### src/rtl/lcd_spi_serializer_if.sv
// ============================================================================
// Module      : lcd_spi_serializer_if
// Description : Upstream byte handshake between a display controller and
//               the PCD8544 SPI serializer.
// Revision    : 1.0 - initial release
// ============================================================================
`default_nettype none

interface lcd_spi_serializer_if #(
  parameter int DIV_W = 16
);
  logic [7:0]       data_in;
  logic             command;
  logic             start;
  logic [DIV_W-1:0] div_factor;
  logic             avail;
  logic             busy;

  modport master (
    output data_in, command, start, div_factor,
    input  avail, busy
  );

  modport slave (
    input  data_in, command, start, div_factor,
    output avail, busy
  );
endinterface

`default_nettype wire

### src/rtl/lcd_spi_serializer.sv
// ============================================================================
// Module      : lcd_spi_serializer
// Description : PCD8544 (Nokia 5110) byte serializer: LCD power-on reset
//               pulse, then MSB-first SPI with sce/dc/sclk sequencing.
//               Define SERIALIZER_SCE_BURST_EN to keep sce low across
//               back-to-back bytes (no inter-byte gap).
// Revision    : 1.0 - initial release
// ============================================================================
`default_nettype none

module lcd_spi_serializer #(
  parameter int RST_CYCLES = 16,
  parameter int DIV_W      = 16
) (
  input  wire logic            clock,
  input  wire logic            Reset,
  lcd_spi_serializer_if.slave  bus,
  output logic                 mosi,
  output logic                 sclk,
  output logic                 sce,
  output logic                 dc,
  output logic                 rst
);

  localparam int c_RST_W = (RST_CYCLES > 1) ? $clog2(RST_CYCLES) : 1;
  localparam logic [c_RST_W-1:0] c_RST_LAST = c_RST_W'(RST_CYCLES - 1);

  localparam logic [1:0] c_ST_LCD_RST = 2'd0;
  localparam logic [1:0] c_ST_IDLE    = 2'd1;
  localparam logic [1:0] c_ST_SHIFT   = 2'd2;
  localparam logic [1:0] c_ST_GAP     = 2'd3;

  logic [1:0]         r_state;
  logic [c_RST_W-1:0] r_rst_cnt;
  logic [DIV_W-1:0]   r_div;
  logic [DIV_W-1:0]   r_div_cnt;
  logic [2:0]         r_bit_cnt;
  logic [6:0]         r_shift;
  logic               r_mosi;
  logic               r_sclk;
  logic               r_sce;
  logic               r_dc;
  logic               r_rst;
  logic               r_avail;

  logic [DIV_W-1:0]   w_div_eff;
  logic               w_div_wrap;
  logic               w_byte_end;
  logic               w_load;

  assign w_div_eff  = (bus.div_factor == '0) ? DIV_W'(1) : bus.div_factor;
  assign w_div_wrap = (r_div_cnt == r_div - DIV_W'(1));
  // The byte completes on the 8th falling sclk toggle.
  assign w_byte_end = (r_state == c_ST_SHIFT) && w_div_wrap && r_sclk && (r_bit_cnt == 3'd7);

`ifdef SERIALIZER_SCE_BURST_EN
  assign w_load = bus.start && ((r_state == c_ST_IDLE) || w_byte_end);
`else
  assign w_load = bus.start && (r_state == c_ST_IDLE);
`endif

  always_ff @(posedge clock or negedge Reset) begin
    if (!Reset) begin
      r_state   <= c_ST_LCD_RST;
      r_rst_cnt <= '0;
      r_div     <= '0;
      r_div_cnt <= '0;
      r_bit_cnt <= '0;
      r_shift   <= '0;
      r_mosi    <= 1'b0;
      r_sclk    <= 1'b0;
      r_sce     <= 1'b1;
      r_dc      <= 1'b0;
      r_rst     <= 1'b0;
      r_avail   <= 1'b0;
    end else begin
      r_avail <= 1'b0;
      case (r_state)
        c_ST_LCD_RST: begin
          if (r_rst_cnt == c_RST_LAST) begin
            r_rst   <= 1'b1;
            r_state <= c_ST_IDLE;
          end else begin
            r_rst_cnt <= r_rst_cnt + c_RST_W'(1);
          end
        end
        c_ST_IDLE: begin
          r_sce  <= 1'b1;
          r_sclk <= 1'b0;
        end
        c_ST_SHIFT: begin
          if (w_div_wrap) begin
            r_div_cnt <= '0;
            r_sclk    <= ~r_sclk;
            if (r_sclk) begin
              r_bit_cnt <= r_bit_cnt + 3'd1;
              if (r_bit_cnt == 3'd7) begin
                r_sce <= 1'b1;
`ifdef SERIALIZER_SCE_BURST_EN
                r_state <= c_ST_IDLE;
`else
                r_state <= c_ST_GAP;
`endif
              end else begin
                r_mosi  <= r_shift[6];
                r_shift <= {r_shift[5:0], 1'b0};
              end
            end
          end else begin
            r_div_cnt <= r_div_cnt + DIV_W'(1);
          end
        end
        c_ST_GAP: begin
          if (w_div_wrap) begin
            r_div_cnt <= '0;
            r_state   <= c_ST_IDLE;
          end else begin
            r_div_cnt <= r_div_cnt + DIV_W'(1);
          end
        end
        default: r_state <= c_ST_LCD_RST;
      endcase

      // A load overrides the end-of-byte / idle assignments above.
      if (w_load) begin
        r_shift   <= bus.data_in[6:0];
        r_mosi    <= bus.data_in[7];
        r_dc      <= bus.command;
        r_div     <= w_div_eff;
        r_div_cnt <= '0;
        r_bit_cnt <= '0;
        r_sclk    <= 1'b0;
        r_sce     <= 1'b0;
        r_avail   <= 1'b1;
        r_state   <= c_ST_SHIFT;
      end
    end
  end

  assign mosi      = r_mosi;
  assign sclk      = r_sclk;
  assign sce       = r_sce;
  assign dc        = r_dc;
  assign rst       = r_rst;
  assign bus.avail = r_avail;
  assign bus.busy  = (r_state != c_ST_IDLE);

endmodule

`default_nettype wire

### src/flat_wrapper.sv
// flat-port wrapper written by rule: the top's interface ports become plain ports
module lcd_spi_serializer_flat 
#(
  parameter int RST_CYCLES = 16,
  parameter int DIV_W      = 16
)
  (clock, Reset, mosi, sclk, sce, dc, rst, bus_data_in, bus_command, bus_start, bus_div_factor, bus_avail, bus_busy);
  lcd_spi_serializer_if #(.DIV_W(DIV_W)) bus_i ();
  input  wire logic clock;
  input  wire logic Reset;
  output logic mosi;
  output logic sclk;
  output logic sce;
  output logic dc;
  output logic rst;
  input wire logic [$bits(bus_i.data_in)-1:0] bus_data_in;
  input wire logic [$bits(bus_i.command)-1:0] bus_command;
  input wire logic [$bits(bus_i.start)-1:0] bus_start;
  input wire logic [$bits(bus_i.div_factor)-1:0] bus_div_factor;
  output wire logic [$bits(bus_i.avail)-1:0] bus_avail;
  output wire logic [$bits(bus_i.busy)-1:0] bus_busy;
  assign bus_i.data_in = bus_data_in;
  assign bus_i.command = bus_command;
  assign bus_i.start = bus_start;
  assign bus_i.div_factor = bus_div_factor;
  assign bus_avail = bus_i.avail;
  assign bus_busy = bus_i.busy;
  lcd_spi_serializer #(.RST_CYCLES(RST_CYCLES), .DIV_W(DIV_W)) u_core (.clock(clock), .Reset(Reset), .bus(bus_i), .mosi(mosi), .sclk(sclk), .sce(sce), .dc(dc), .rst(rst));
endmodule
### config.mk
export PLATFORM = asap7
export DESIGN_NAME = lcd_spi_serializer_flat
export DESIGN_NICKNAME = d
export VERILOG_FILES = /design/src/rtl/lcd_spi_serializer_if.sv /design/src/rtl/lcd_spi_serializer.sv /design/src/flat_wrapper.sv
export SDC_FILE = /design/constraint.sdc
export NUM_CORES = 1
export LEC_CHECK = 0
export ABC_AREA = 1
export BUFFER_PORTS_ARGS = -buffer_cell BUFx2_ASAP7_75t_R
export CAP_MARGIN = 20
export CORE_ASPECT_RATIO = 1.4
export CORE_MARGIN = 1.5
export CORE_UTILIZATION = 55
export CORNER = BC
export CTS_BUF_LIST = BUFx8_ASAP7_75t_R
export CTS_CLUSTER_DIAMETER = 10
export DETAILED_ROUTE_END_ITERATION = 6
export PLACE_DENSITY_LB_ADDON = 0.08
export SLEW_MARGIN = 30
export SYNTH_ARGS = -nofsm -noshare
export SYNTH_HDL_FRONTEND = slang
export SYNTH_SLANG_ARGS = --single-unit
export TNS_END_PERCENT = 1
### constraint.sdc
# times in ps, capacitances in fF
create_clock -name clock -period 276 [get_ports clock]
set_input_delay 27.6 -clock clock [delete_from_list [all_inputs] [get_ports clock]]
set_output_delay 27.6 -clock clock [all_outputs]
set_load 2 [all_outputs]
Word-level counts from Yosys, hierarchy flattened
Index checks and enable logic that the tools add are counted.
{ "word_totals": {"reg_bits": 54, "in_bits": 28} }
{ "classes": {"n_addsub": 4, "n_eq_ne": 13, "n_mux": 34, "n_bitwise": 2, "reduce_logical": 17} }
{ "op_table": {"columns": ["operator", "count"], "rows": [
  ["two-way mux 16 bit", 4],
  ["two-way mux 7 bit", 5],
  ["adder 16 x 1 -> 16 bit, second input constant", 1],
  ["== test 16 bit", 1],
  ["logical NOT 16 bit", 1],
  ["subtractor 16 x 1 -> 16 bit, second input constant", 1],
  ["two-way mux 1 bit", 12],
  ["two-way mux 2 bit", 6],
  ["two-way mux 3 bit", 4],
  ["inequality test 3 x 1 -> 1 bit, second input constant", 4],
  ["AND reduction 4 bit", 2],
  ["nonzero test 2 bit", 4],
  ["case mux 2 bit (3 select lines)", 1],
  ["AND reduction 2 bit", 3],
  ["AND reduction 6 bit", 1],
  ["adder 4 x 1 -> 4 bit, second input constant", 1],
  ["== test 2 bit, second input constant", 2],
  ["== test 4 bit, second input constant", 1],
  ["inequality test 2 x 1 -> 1 bit, second input constant", 2],
  ["case mux 1 bit (2 select lines)", 2],
  ["nonzero test 4 bit", 1],
  ["adder 3 x 1 -> 3 bit, second input constant", 1],
  ["== test 3 bit, second input constant", 1],
  ["inequality test 3 x 2 -> 1 bit, second input constant", 1],
  ["other kinds (7)", 8]
]} }

Depth between registers and ports, before layout
Gate-level depths: netlist of the first run.
{ "logic_depth": {"ltp_word": 6, "ltp_mapped": 14, "mapped_depth_nobuf": 13} }

Least setup slack after synthesis of the first run
No wires, ideal clock.
{ "synth_path": {"path_kind": "register to register", "start": "reg u_core.r_div[5]", "end": "reg u_core.r_div_cnt[0]", "setup_ps": 15.2, "arrival_ps": 254.4, "path_slack_ps": 6.4, "path_stages_with_launch": 13, "path_buffers": 1, "synth_period_minus_slack_ps": 269.6, "cell_sequence": "DFFASRHQNx1 -> NAND2x1 -> NOR2x1 -> NAND3x2 -> NOR3x2 -> XOR2x2 -> INVx1 -> NAND2x2 -> NOR3x2 -> NOR2x2 -> NAND2x2 -> BUFx12f -> AOI21x1"} }
{ "synth_between": {"elab_chain_len": 5} }
{ "synth_rtl": {"columns": ["item", "line_no", "text"], "rows": [
  ["start, declared", "lcd_spi_serializer.sv:35", "logic [DIV_W-1:0] r_div;"],
  ["start signal, assigned", "lcd_spi_serializer.sv:129", "r_div <= w_div_eff;"],
  ["subtractor 16 x 1 -> 16 bit", "lcd_spi_serializer.sv:52", "assign w_div_wrap = (r_div_cnt == r_div - DIV_W'(1));"],
  ["== test 16 bit", "lcd_spi_serializer.sv:52", null],
  ["two-way mux 16 bit", "lcd_spi_serializer.sv:92, lcd_spi_serializer.sv:114", null],
  ["two-way mux 16 bit", null, null],
  ["two-way mux 16 bit", "lcd_spi_serializer.sv:125", "if (w_load) begin"],
  ["end signal, assigned", "lcd_spi_serializer.sv:110", "r_div_cnt <= r_div_cnt + DIV_W'(1);"],
  ["end signal, assigned", "lcd_spi_serializer.sv:118", "r_div_cnt <= r_div_cnt + DIV_W'(1);"],
  ["end, declared", "lcd_spi_serializer.sv:36", "logic [DIV_W-1:0] r_div_cnt;"]
]} }
No other way between the ends. The select of a mux whose other input is x is not followed.
A chain may end at the register's enable or synchronous reset.

Worst setup path after layout of the first run
{ "layout_path": {"start": "reg u_core.r_div[1]", "end": "reg u_core.r_div_cnt[15]"} }
Same word-level chain as after synthesis.

==> flow_metrics.py, run 1 <==
metrics = {
    "timing": {
        "finalSetupViolCount": 0,
        "period_needed_ps": 265,
        "worstMarginPinSlew_ps": 96.5,
        "rsz0062_at_grt": "no",
        "worst_slack_ps": 10.7,
        "max-slew-margin-rel": 0.698,
        "final_max_slew_viol_count": 0,
        "period_share": 0.961,
        "finalHoldViolCount": 1,
        "skew_ps": 2.95,
        "max_freq_ghz": 3.77,
        "whs_ps": -0.0218,
    },
    "synth": {
        "netlist_area_um2": 59.6,
        "yosys.cell_types.count": 33,
        "syn_inst": 446,
        "synth.largest_area_cell": "DFFASRHQNx1",
        "synth_seq_cells": 54,
        "yosys_warnings": 1,
        "seq_area_frac_synth": 0.343,
        "synth_top_area_share": 0.343,
        "netlist_top_cells_area": "DFFASRHQNx1 34%, NAND2x1 8.2%, XOR2x2 7.8%",
        "avgSynthCellArea_um2": 0.134,
    },
    "final_layout": {
        "fillers": 608,
        "layout.nets": 586,
        "drive_gt1_frac": 0.260,
        "area_growth_syn_to_layout_pct": 17.1,
        "stdcell_count": 648,
        "antenna_cells": 0,
    },
    "floorplanning": {
        "core_region_area_um2": 106,
        "die_area_um2": 181,
        "start_util": 0.561,
        "fp.dieH_um": 15.3,
        "num_io_pins": 35,
        "die_x_um": 11.8,
        "rows": 45,
    },
    "worst_setup_path": {
        "slowest_delay_ps": 50,
        "r2r_start": "u_core.r_div[1]$_DFFE_PN0P_",
        "crit_required_ps": 300,
        "cp_top_family": "simple AND/OR/NAND/NOR gates",
        "critPathCaptureType": "flop",
        "crit_path_start_kind": "flop",
        "crit_slowest_cell": "DFFASRHQNx1",
        "path_cells": "NAND2x2 > NOR2x2 > NAND2x2 > XOR2x2 > NAND3x1 > INVx1 > NAND3x1 > NOR3x2 > NOR2x2 > NAND2x2 > OAI21x1",
        "arrival_ps": 289,
        "critPathMaxFanout": 8,
        "crit_start": "u_core.r_div[1]$_DFFE_PN0P_",
        "crit_top_cell": "NAND2x2",
        "crit_cells": 11,
        "worst-r2r-setup-slack_ps": 11,
        "crit_buf_inv": 1,
        "worst-setup-path-type": "flop to flop",
        "reg2reg_depth": 11,
    },
    "clock_network": {
        "cts_made_buffers": 5,
        "insertion_delay_ps": 39,
        "cts_buffer_depth": 2,
        "clock_sinks": 54,
        "cts_tree": "built",
        "ctsHoldBuffers": 0,
        "h-tree-depth": 2,
        "path_clk_slew_ps": 14,
        "cts-root-buf": "BUFx8",
    },
    "pwr": {
        "leakage_uw": 0.0374,
        "max-vdd-ir-drop_v": 0.00603,
        "p_per_area_nw_per_um2": 25000,
    },
    "grt": {
        "grt_pass1_vias": 3896,
        "track_usage": 0.0770,
        "grt-ovfl-total": 0,
        "grt_pass1_wl_um": 1790,
        "grt_max_degree": 35,
    },
    "routing": {
        "drc": 0,
        "drt_iter0_drc": 92,
        "wl_m3_um": 635,
        "wl_um": 1110,
        "firstDrtPassIters": 4,
        "vias_per_cell": 6.10,
        "drt.antenna.violating_nets": 0,
        "dr_wl_m4_um": 65,
        "num_vias": 3953,
        "routed.top_layer": "M5",
        "wl_per_cell_um": 1.71,
        "wl_m2_um": 362,
    },
    "run": {
        "max-cap-violations": 0,
    },
    "place": {
        "place_ws_ps": -0.447,
        "place_hpwl_um": 893,
        "portBuffers": 34,
        "dpl.cell_count": 632,
        "place_congestion": 0.567,
    },
    "outcome": {
        "violations": "negative hold slack",
        "status": "finished, violations left",
    },
    "min_path": {
        "hp-class": "input pin to asynchronous set/reset pin",
    },
}
path summary, 6_finish.rpt:
kind / to
min reg2reg: u_core.r_rst_cnt[2]$_DFFE_PN0P_
min in group clock: u_core.r_shift[0]$_DFFE_PN0P_
min: u_core.r_div[1]$_DFFE_PN0P_
max reg2reg: u_core.r_div_cnt[15]$_DFFE_PN0P_
max: u_core.r_div_cnt[15]$_DFFE_PN0P_
max in group asynchronous: u_core.r_rst_cnt[3]$_DFFE_PN0P_
power breakdown:
group | switching [uW] | leakage, uW | internal, uW
clock | 92.8 | 0.000794 | 84.3
sequential | 72.1 | 0.00585 | 362
combinational | 654 | 0.0308 | 480
Yosys cell counts:
cell	n
AND2x2	13
AND3x1	15
AO21x1	30
AO221x1	1
AOI211x1	1
AOI21x1	16
AOI22x1	2
BUFx12f	1
BUFx2	8
BUFx3	2
BUFx6f	2
DFFASRHQNx1	54
INVx1	70
INVx2	1
INVx3	1
NAND2x1	56
NAND2x2	4
NAND3x1	21
NAND3x2	2
NOR2x1	53
NOR2x2	3
NOR3x1	4
NOR3x2	2
OA21x2	4
OAI21x1	33
OR2x2	2
OR2x6	1
OR4x1	2
OR5x1	2
TIEHIx1	1
XNOR2x2	9
XOR2x1	1
XOR2x2	29
metrics by stage:
stage / power (uW) / utilization / setup TNS, ps / hold slack, ps / instance area [um^2]
after floorplan: 1380 / - / 0 / 1.81 / 61.9
after global placement: 1520 / 0.638 / 0 / 38.6 / 67.8
after detailed placement: 1520 / 0.638 / -0.447 / 39.3 / 67.8
after CTS: 1710 / 0.648 / 0 / 1.75 / 68.9
after global routing: 1810 / 0.657 / 0 / 0.773 / 69.8
final: 1740 / 0.657 / 0 / -0.0218 / 69.8
final cells by class:
type / count / area [um^2] / area share
Clock buffer: 5 / 0.875 / 0.0125
Clock inverter: 2 / 0.0875 / 0.00125
Inverter: 72 / 3.22 / 0.0461
Multi-Input combinational cell: 307 / 34.9 / 0.499
Sequential cell: 54 / 20.5 / 0.293
Tap cell: 90 / 2.62 / 0.0376
Tie cell: 54 / 2.36 / 0.0338
Timing Repair Buffer: 64 / 5.34 / 0.0764
placed cells by master (no fill, tap or decap), types with 21 or more instances in the layout:
| cell | n |
|---|---|
| TIEHIx1 | 54 |
| BUFx3 | 26 |
| NAND3x1 | 21 |
| XOR2x2 | 29 |
| OAI21x1 | 33 |
| NAND2x1 | 55 |
| DFFASRHQNx1 | 54 |
| AO21x1 | 30 |
| NOR2x1 | 52 |
| BUFx2 | 34 |
| INVx1 | 70 |
metal layers:
metal  GRT usage  vias up
M1             -     1561
M2         0.148     2209
M3         0.182      148
M4        0.0145       35
M5        0.0243        0
M6             0        0
M7             0        -
what timing repair did:
action | CTS | global route
setup endpoints to repair | 8 | 25
setup buffers | 1 | 7
gates cloned | 0 | 1
gates resized for setup | 0 | 7
pin swaps | 1 | 12
hold endpoints to repair | 0 | 0
flip-flops by register name (all words and copies together) (netlist names):
register          cells
u_core.sclk           1
u_core.dc             1
u_core.r_div         16
u_core.r_bit_cnt      3
u_core.mosi           1
u_core.bus.avail      1
u_core.r_shift        7
u_core.r_rst_cnt      4
u_core.sce            1
u_core.r_div_cnt     16
u_core.rst            1
u_core.r_state        2
cells by family (layout without fill, tap and decap cells):
logic type | Yosys count | count (layout) | synth area share
xor+xnor | 39 | 39 | 0.105
flops | 54 | 54 | 0.343
buf+inv | 85 | 143 | 0.0756
simple gates | 180 | 181 | 0.318
compound gates | 87 | 87 | 0.157
other cells | 1 | 54 | 0.000734
Power figures use the tool's default switching activity.
==> inputs of run 2 (changes only) <==
ABC_AREA = 0   (was 1)
clock period = 289 ps   (was 276 ps; I/O delays follow)
==> run 2 against run 1 <==
Compared with the run above:
- the run now ends clean
- combinational power shrank 33%
- largest cell class unchanged
- die area shrank 11%
- setup slack gained 4.3 ps
- via count shrank 8.2%
- power shrank 17%
==> flow_metrics.py, run 2 <==
metrics = {
    "min_path": {
        "hp-class": "input pin to flop",
        "hp-start": "bus_div_factor[1]",
        "min_to": "u_core.r_div[1]$_DFFE_PN0P_",
        "hold_path_depth": 2,
    },
    "place": {
        "portBuffers": 34,
        "place_hpwl_um": 785,
        "place_congestion": 0.586,
    },
    "routing": {
        "wl_um": 1000,
        "vias_per_cell": 6.72,
        "drt.antenna.violating_nets": 0,
        "wl_per_cell_um": 1.86,
        "drc": 0,
        "drt_iter0_drc": 96,
        "num_vias": 3628,
        "firstDrtPassIters": 3,
    },
    "timing": {
        "period_share": 0.948,
        "worstMarginPinSlew_ps": 124,
        "tns_ps": 0,
        "finalSetupViolCount": 0,
        "finalHoldViolCount": 0,
        "rsz0062_at_grt": "no",
        "max-slew-margin-rel": 0.614,
        "skew_ps": 2.64,
        "max_freq_ghz": 3.65,
        "whs_ps": 3.94,
        "period_needed_ps": 274,
        "final_max_slew_viol_count": 0,
    },
    "grt": {
        "grt-ovfl-total": 0,
        "grt_pass1_wl_um": 1650,
        "grt_pass1_vias": 3524,
        "track_usage": 0.0775,
        "grt_max_degree": 38,
    },
    "final_layout": {
        "final_cell_mix": "54 x DFFASRHQNx1, 54 x TIEHIx1, 42 x AO21x1, 35 x BUFx2, 32 x INVx1",
        "reg_top3": "u_core.r_div x16, u_core.r_div_cnt x16, u_core.r_shift x7",
        "antenna_cells": 0,
        "layout.nets": 486,
        "drive_gt1_frac": 0.303,
        "area_growth_syn_to_layout_pct": 16.8,
    },
    "floorplanning": {
        "fp.dieH_um": 14.4,
        "core_region_area_um2": 90.3,
        "die_area_um2": 161,
        "num_io_pins": 35,
        "die_x_um": 11.2,
        "rows": 41,
        "start_util": 0.570,
    },
    "worst_setup_path": {
        "arrival_ps": 308,
        "crit_required_ps": 323,
        "reg2reg_depth": 9,
        "worst-setup-path-type": "flop to flop",
        "worst-r2r-setup-slack_ps": 15,
        "critPathMaxFanout": 11,
        "r2r_end": "u_core.r_div_cnt[13]$_DFFE_PN0P_",
        "critPathCaptureType": "flop",
        "r2r_start": "u_core.r_div[1]$_DFFE_PN0P_",
        "crit_path_start_kind": "flop",
    },
    "run": {
        "max-cap-violations": 0,
    },
    "pwr": {
        "leakage_uw": 0.0314,
        "power_uw": 1440,
        "p_per_area_nw_per_um2": 24000,
        "max-vdd-ir-drop_v": 0.00796,
    },
    "clock_network": {
        "cts_buffer_depth": 2,
        "h-tree-depth": 2,
        "cts-root-buf": "BUFx8",
        "cts_made_buffers": 5,
        "clock_sinks": 54,
        "cts_tree": "built",
        "path_clk_slew_ps": 14,
        "insertion_delay_ps": 38,
    },
    "synth": {
        "syn_inst": 358,
        "yosys-top-cells-count": "54 x DFFASRHQNx1, 42 x AO21x1, 32 x INVx1, 31 x NOR2x1, 19 x XNOR2x2",
        "synth_seq_cells": 54,
        "synth.largest_area_cell": "DFFASRHQNx1",
        "yosys.cell_types.count": 37,
        "avgSynthCellArea_um2": 0.144,
        "async_reset_ff_frac": 1.00,
        "netlist_area_um2": 51.5,
        "seq_area_frac_synth": 0.398,
        "netlist_top_cells_area": "DFFASRHQNx1 40%, AO21x1 7.1%, XNOR2x2 5.9%",
        "synth_top_area_share": 0.398,
        "yosysMostFrequentCell": "DFFASRHQNx1",
        "ys.flop_type": "DFFASRHQNx1",
        "yosys_warnings": 1,
    },
    "outcome": {
        "status": "complete, no violations",
    },
}
run 2: cell count changes in the layout (fill, tap and decap cells not counted), moves of 10 or more:
cell	change
AO21x1	+12
INVx1	-38
NAND2x1	-40
NAND3x1	-17
NOR2x1	-21
OAI21x1	-26
OR3x1	+12
XNOR2x2	+10
XOR2x2	-17
run 2: worst max-delay path by stage:
stage | cells past startpoint | startpoint | end
after floorplan | 10 | u_core.r_div[0]$_DFFE_PN0P_ | u_core.r_shift[4]$_DFFE_PN0P_
after global placement | 8 | u_core.r_div[1]$_DFFE_PN0P_ | u_core.r_shift[2]$_DFFE_PN0P_
after detailed placement | 8 | u_core.r_div[1]$_DFFE_PN0P_ | u_core.r_shift[4]$_DFFE_PN0P_
after CTS | 8 | u_core.r_div[1]$_DFFE_PN0P_ | u_core.r_shift[4]$_DFFE_PN0P_
after global routing | 9 | u_core.r_div[2]$_DFFE_PN0P_ | u_core.r_div_cnt[13]$_DFFE_PN0P_
final | 9 | u_core.r_div[1]$_DFFE_PN0P_ | u_core.r_div_cnt[13]$_DFFE_PN0P_
run 2: per-layer routing:
metal | track usage | vias up | wire (um)
M7 | 0 | - | 0
M6 | 0 | 0 | 0
M5 | 0.0256 | 0 | 40
M4 | 0.0168 | 32 | 62
M3 | 0.179 | 174 | 568
M2 | 0.151 | 2018 | 332
M1 | - | 1404 | -
run 2: cells by family (layout without fill, tap and decap cells):
| group | after synthesis | in the layout | share of synthesized area |
|---|---|---|---|
| other cells | 1 | 54 | 0.000850 |
| simple gates | 126 | 126 | 0.237 |
| buf+inv | 53 | 100 | 0.0660 |
| flops | 54 | 54 | 0.398 |
| xor+xnor | 31 | 31 | 0.0966 |
| compound gates | 93 | 93 | 0.201 |
run 2: through the flow:
step                      utilization  instances  setup WS [ps]  area (um^2)
after global placement          0.653        531           9.56         58.9
final                           0.666        540           15.0         60.1
after global routing            0.666        540           6.69         60.1
after floorplan                     -        411           6.69         53.8
after CTS                       0.664        538           2.27         59.9
after detailed placement        0.653        531           5.77         58.9
run 2: critical path, stage by stage (launching register included):
cell and delay [ps]:
DFFASRHQNx1 44, BUFx3 20, AND3x1 27, XNOR2x2 28, AO221x1 28, OR3x1 22, OR4x2 45, BUFx3 25
AND4x1 15, AO21x1 15
run 2: final cells by class:
class	instances	area, um^2
sequential	54	20.5
tie	54	2.36
timing repair buffer	61	4.94
tap	82	2.39
clock buffer	5	0.875
clock inverter	2	0.117
fill	516	30.1
multi-input combinational	250	27.6
inverter	32	1.40
run 2: power breakdown:
group	internal [uW]	switching, uW
Sequential	392	118
Combinational	422	340
Clock	81.1	90.0
Total	894	548
run 2: what timing repair did:
| action | CTS | global route |
|---|---|---|
| resized for setup | 0 | 1 |
| hold endpoints to repair | 0 | 1 |
| setup buffers | 0 | 1 |
| hold buffers | 0 | 1 |
| setup endpoints to repair | 0 | 10 |
==> inputs of run 3 (changes only) <==
CORE_UTILIZATION = 40   (was 55)
REMOVE_ABC_BUFFERS = 1   (was not set)
==> run 3 against run 2 <==
Compared with the run above:
- power grew 0.45%
- setup slack worse by 1.8 ps
- non-clock buffer count grew 3
- count of clock-buffer cells in the layout did not move
- design area is 1.4% higher
- combinational power rose by 0.7%
- largest cell class unchanged
==> flow_metrics.py, run 3 (synthesis gave the netlist of run 2 again) <==
metrics = {
    "outcome": {
        "status": "complete, no violations",
    },
    "final_layout": {
        "reg_top3": "u_core.r_div x16, u_core.r_div_cnt x16, u_core.r_shift x7",
        "fin_area_um2": 60.9,
        "layout.nets": 489,
        "area_growth_syn_to_layout_pct": 18.4,
        "final_cell_mix": "54 x DFFASRHQNx1, 54 x TIEHIx1, 42 x AO21x1, 35 x BUFx2, 33 x INVx1",
        "antenna_cells": 0,
        "drive_gt1_frac": 0.307,
    },
    "timing": {
        "max_freq_ghz": 3.63,
        "period_share": 0.954,
        "rsz0062_at_grt": "no",
        "skew_ps": 3.96,
        "finalHoldViolCount": 0,
        "max-slew-margin-rel": 0.626,
        "period_needed_ps": 276,
        "worstMarginPinSlew_ps": 120,
        "whs_ps": 0.843,
        "finalSetupViolCount": 0,
        "tns_ps": 0,
        "final_max_slew_viol_count": 0,
    },
    "floorplanning": {
        "num_io_pins": 35,
        "core_region_area_um2": 126,
        "fp.dieH_um": 16.4,
        "die_area_um2": 207,
        "die_x_um": 12.6,
        "start_util": 0.407,
        "rows": 49,
    },
    "worst_setup_path": {
        "reg2reg_depth": 8,
        "critPathCaptureType": "flop",
        "crit_path_start_kind": "flop",
        "worst-r2r-setup-slack_ps": 13,
        "critPathMaxFanout": 13,
        "r2r_end": "u_core.r_shift[0]$_DFFE_PN0P_",
        "arrival_ps": 310,
        "r2r_start": "u_core.r_div[9]$_DFFE_PN0P_",
        "crit_required_ps": 323,
        "cp-endpoint": "u_core.r_shift[0]$_DFFE_PN0P_",
        "crit_start": "u_core.r_div[9]$_DFFE_PN0P_",
        "worst-setup-path-type": "flop to flop",
    },
    "pwr": {
        "cellInternalPower_uw": 898,
        "clkPwrFrac": 0.126,
        "seqPwrFrac": 0.345,
        "switching_power_uw": 550,
        "leakage_uw": 0.0318,
        "max-vdd-ir-drop_v": 0.00484,
        "p_per_area_nw_per_um2": 23800,
        "power.share.combinational": 0.529,
        "switching_share": 0.380,
    },
    "routing": {
        "num_vias": 3629,
        "drc": 0,
        "firstDrtPassIters": 3,
        "vias_per_cell": 6.48,
        "wl_um": 1060,
        "wl_per_cell_um": 1.89,
        "drt_iter0_drc": 98,
        "drt.antenna.violating_nets": 0,
    },
    "grt": {
        "track_usage": 0.0635,
        "grt-ovfl-total": 0,
        "grt_pass1_wl_um": 1680,
        "grt_max_degree": 35,
        "grt_pass1_vias": 3415,
    },
    "run": {
        "max-cap-violations": 0,
    },
    "place": {
        "placed_cell_area_um2": 59.6,
        "portBuffers": 34,
        "place_congestion": 0.533,
        "place_hpwl_um": 808,
    },
    "clock_network": {
        "insertion_delay_ps": 40,
        "cts_made_buffers": 5,
        "h-tree-depth": 2,
        "clock_sinks": 54,
        "cts_tree": "built",
        "cts-root-buf": "BUFx8",
        "cts_buffer_depth": 2,
        "path_clk_slew_ps": 18,
    },
    "min_path": {
        "hp-class": "input pin to flop",
    },
}
-- run 3: cell count changes in the layout (fill, tap and decap cells not counted), sizes merged --
| cell | previous run | this run |
|---|---|---|
| BUF | 66 | 69 |
| INV | 34 | 35 |
-- run 3: worst min-delay path by stage --
| stage | slack [ps] | startpoint | cells past startpoint | end |
|---|---|---|---|---|
| 2_1_floorplan | 3 | Reset | 0 | u_core.sce$_DFFE_PN1P_ |
| 3_3_place_gp | 37 | u_core.rst$_DFFE_PN0P_ | 1 | u_core.rst$_DFFE_PN0P_ |
| 3_5_place_dp | 38 | u_core.rst$_DFFE_PN0P_ | 1 | u_core.rst$_DFFE_PN0P_ |
| 4_1_cts | 2 | bus_div_factor[8] | 2 | u_core.r_div[8]$_DFFE_PN0P_ |
| 5_1_grt | 0.1 | bus_div_factor[12] | 2 | u_core.r_div[12]$_DFFE_PN0P_ |
| 6_report | 0.8 | bus_div_factor[8] | 2 | u_core.r_div[8]$_DFFE_PN0P_ |
-- run 3: through the flow --
step / utilization / worst slack, ps / instances / power (uW)
global route: 0.482 / 4.14 / 560 / 1500
CTS: 0.481 / 0.319 / 559 / 1450
finish: 0.482 / 13.2 / 560 / 1450
global placement: 0.472 / 6.36 / 550 / 1270
floorplan: - / -78.9 / 390 / 1120
detailed placement: 0.472 / 3.52 / 550 / 1270
-- run 3: what timing repair did --
action,4_1_cts,5_1_grt
setup buffers,0,1
gates resized for setup,0,1
endpoints found under the hold margin,1,0
hold buffers,1,0
setup endpoints to repair,0,10
-- run 3: area by class of cell --
cell class | instances | area [um^2]
Inverter | 32 | 1.40
Tap cell | 98 | 2.86
Clock buffer | 5 | 0.875
Fill cell | 709 | 65.5
Timing Repair Buffer | 64 | 5.21
Sequential cell | 54 | 20.5
Multi-Input combinational cell | 250 | 27.6
Clock inverter | 3 | 0.204
Tie cell | 54 | 2.36
-- run 3: power by group through the flow --
stage | registers (uW) | logic, uW | clock network, uW
floorplan | 534 | 587 | 0
global placement | 507 | 762 | 0
detailed placement | 508 | 764 | 0
CTS | 502 | 767 | 186
finish | 500 | 766 | 183
global route | 509 | 800 | 193
-- run 3: worst max-delay path: stages, from the launching register on --
cell	delay [ps]
DFFASRHQNx1	55
XNOR2x2	30
OR5x1	31
AO221x1	28
OR3x1	22
OR4x2	46
OAI21x1	22
BUFx6f	19
OAI22x1	10
-- run 3: per-layer routing --
layer,routed length (um),track usage,part of all wire,up-vias
M2,403,0.128,0.38,2068
M1,-,-,-,1411
M7,0,0,0,-
M6,0,0,0,0
M4,59,0.0164,0.056,18
M5,29,0.0174,0.027,0
M3,565,0.144,0.53,132
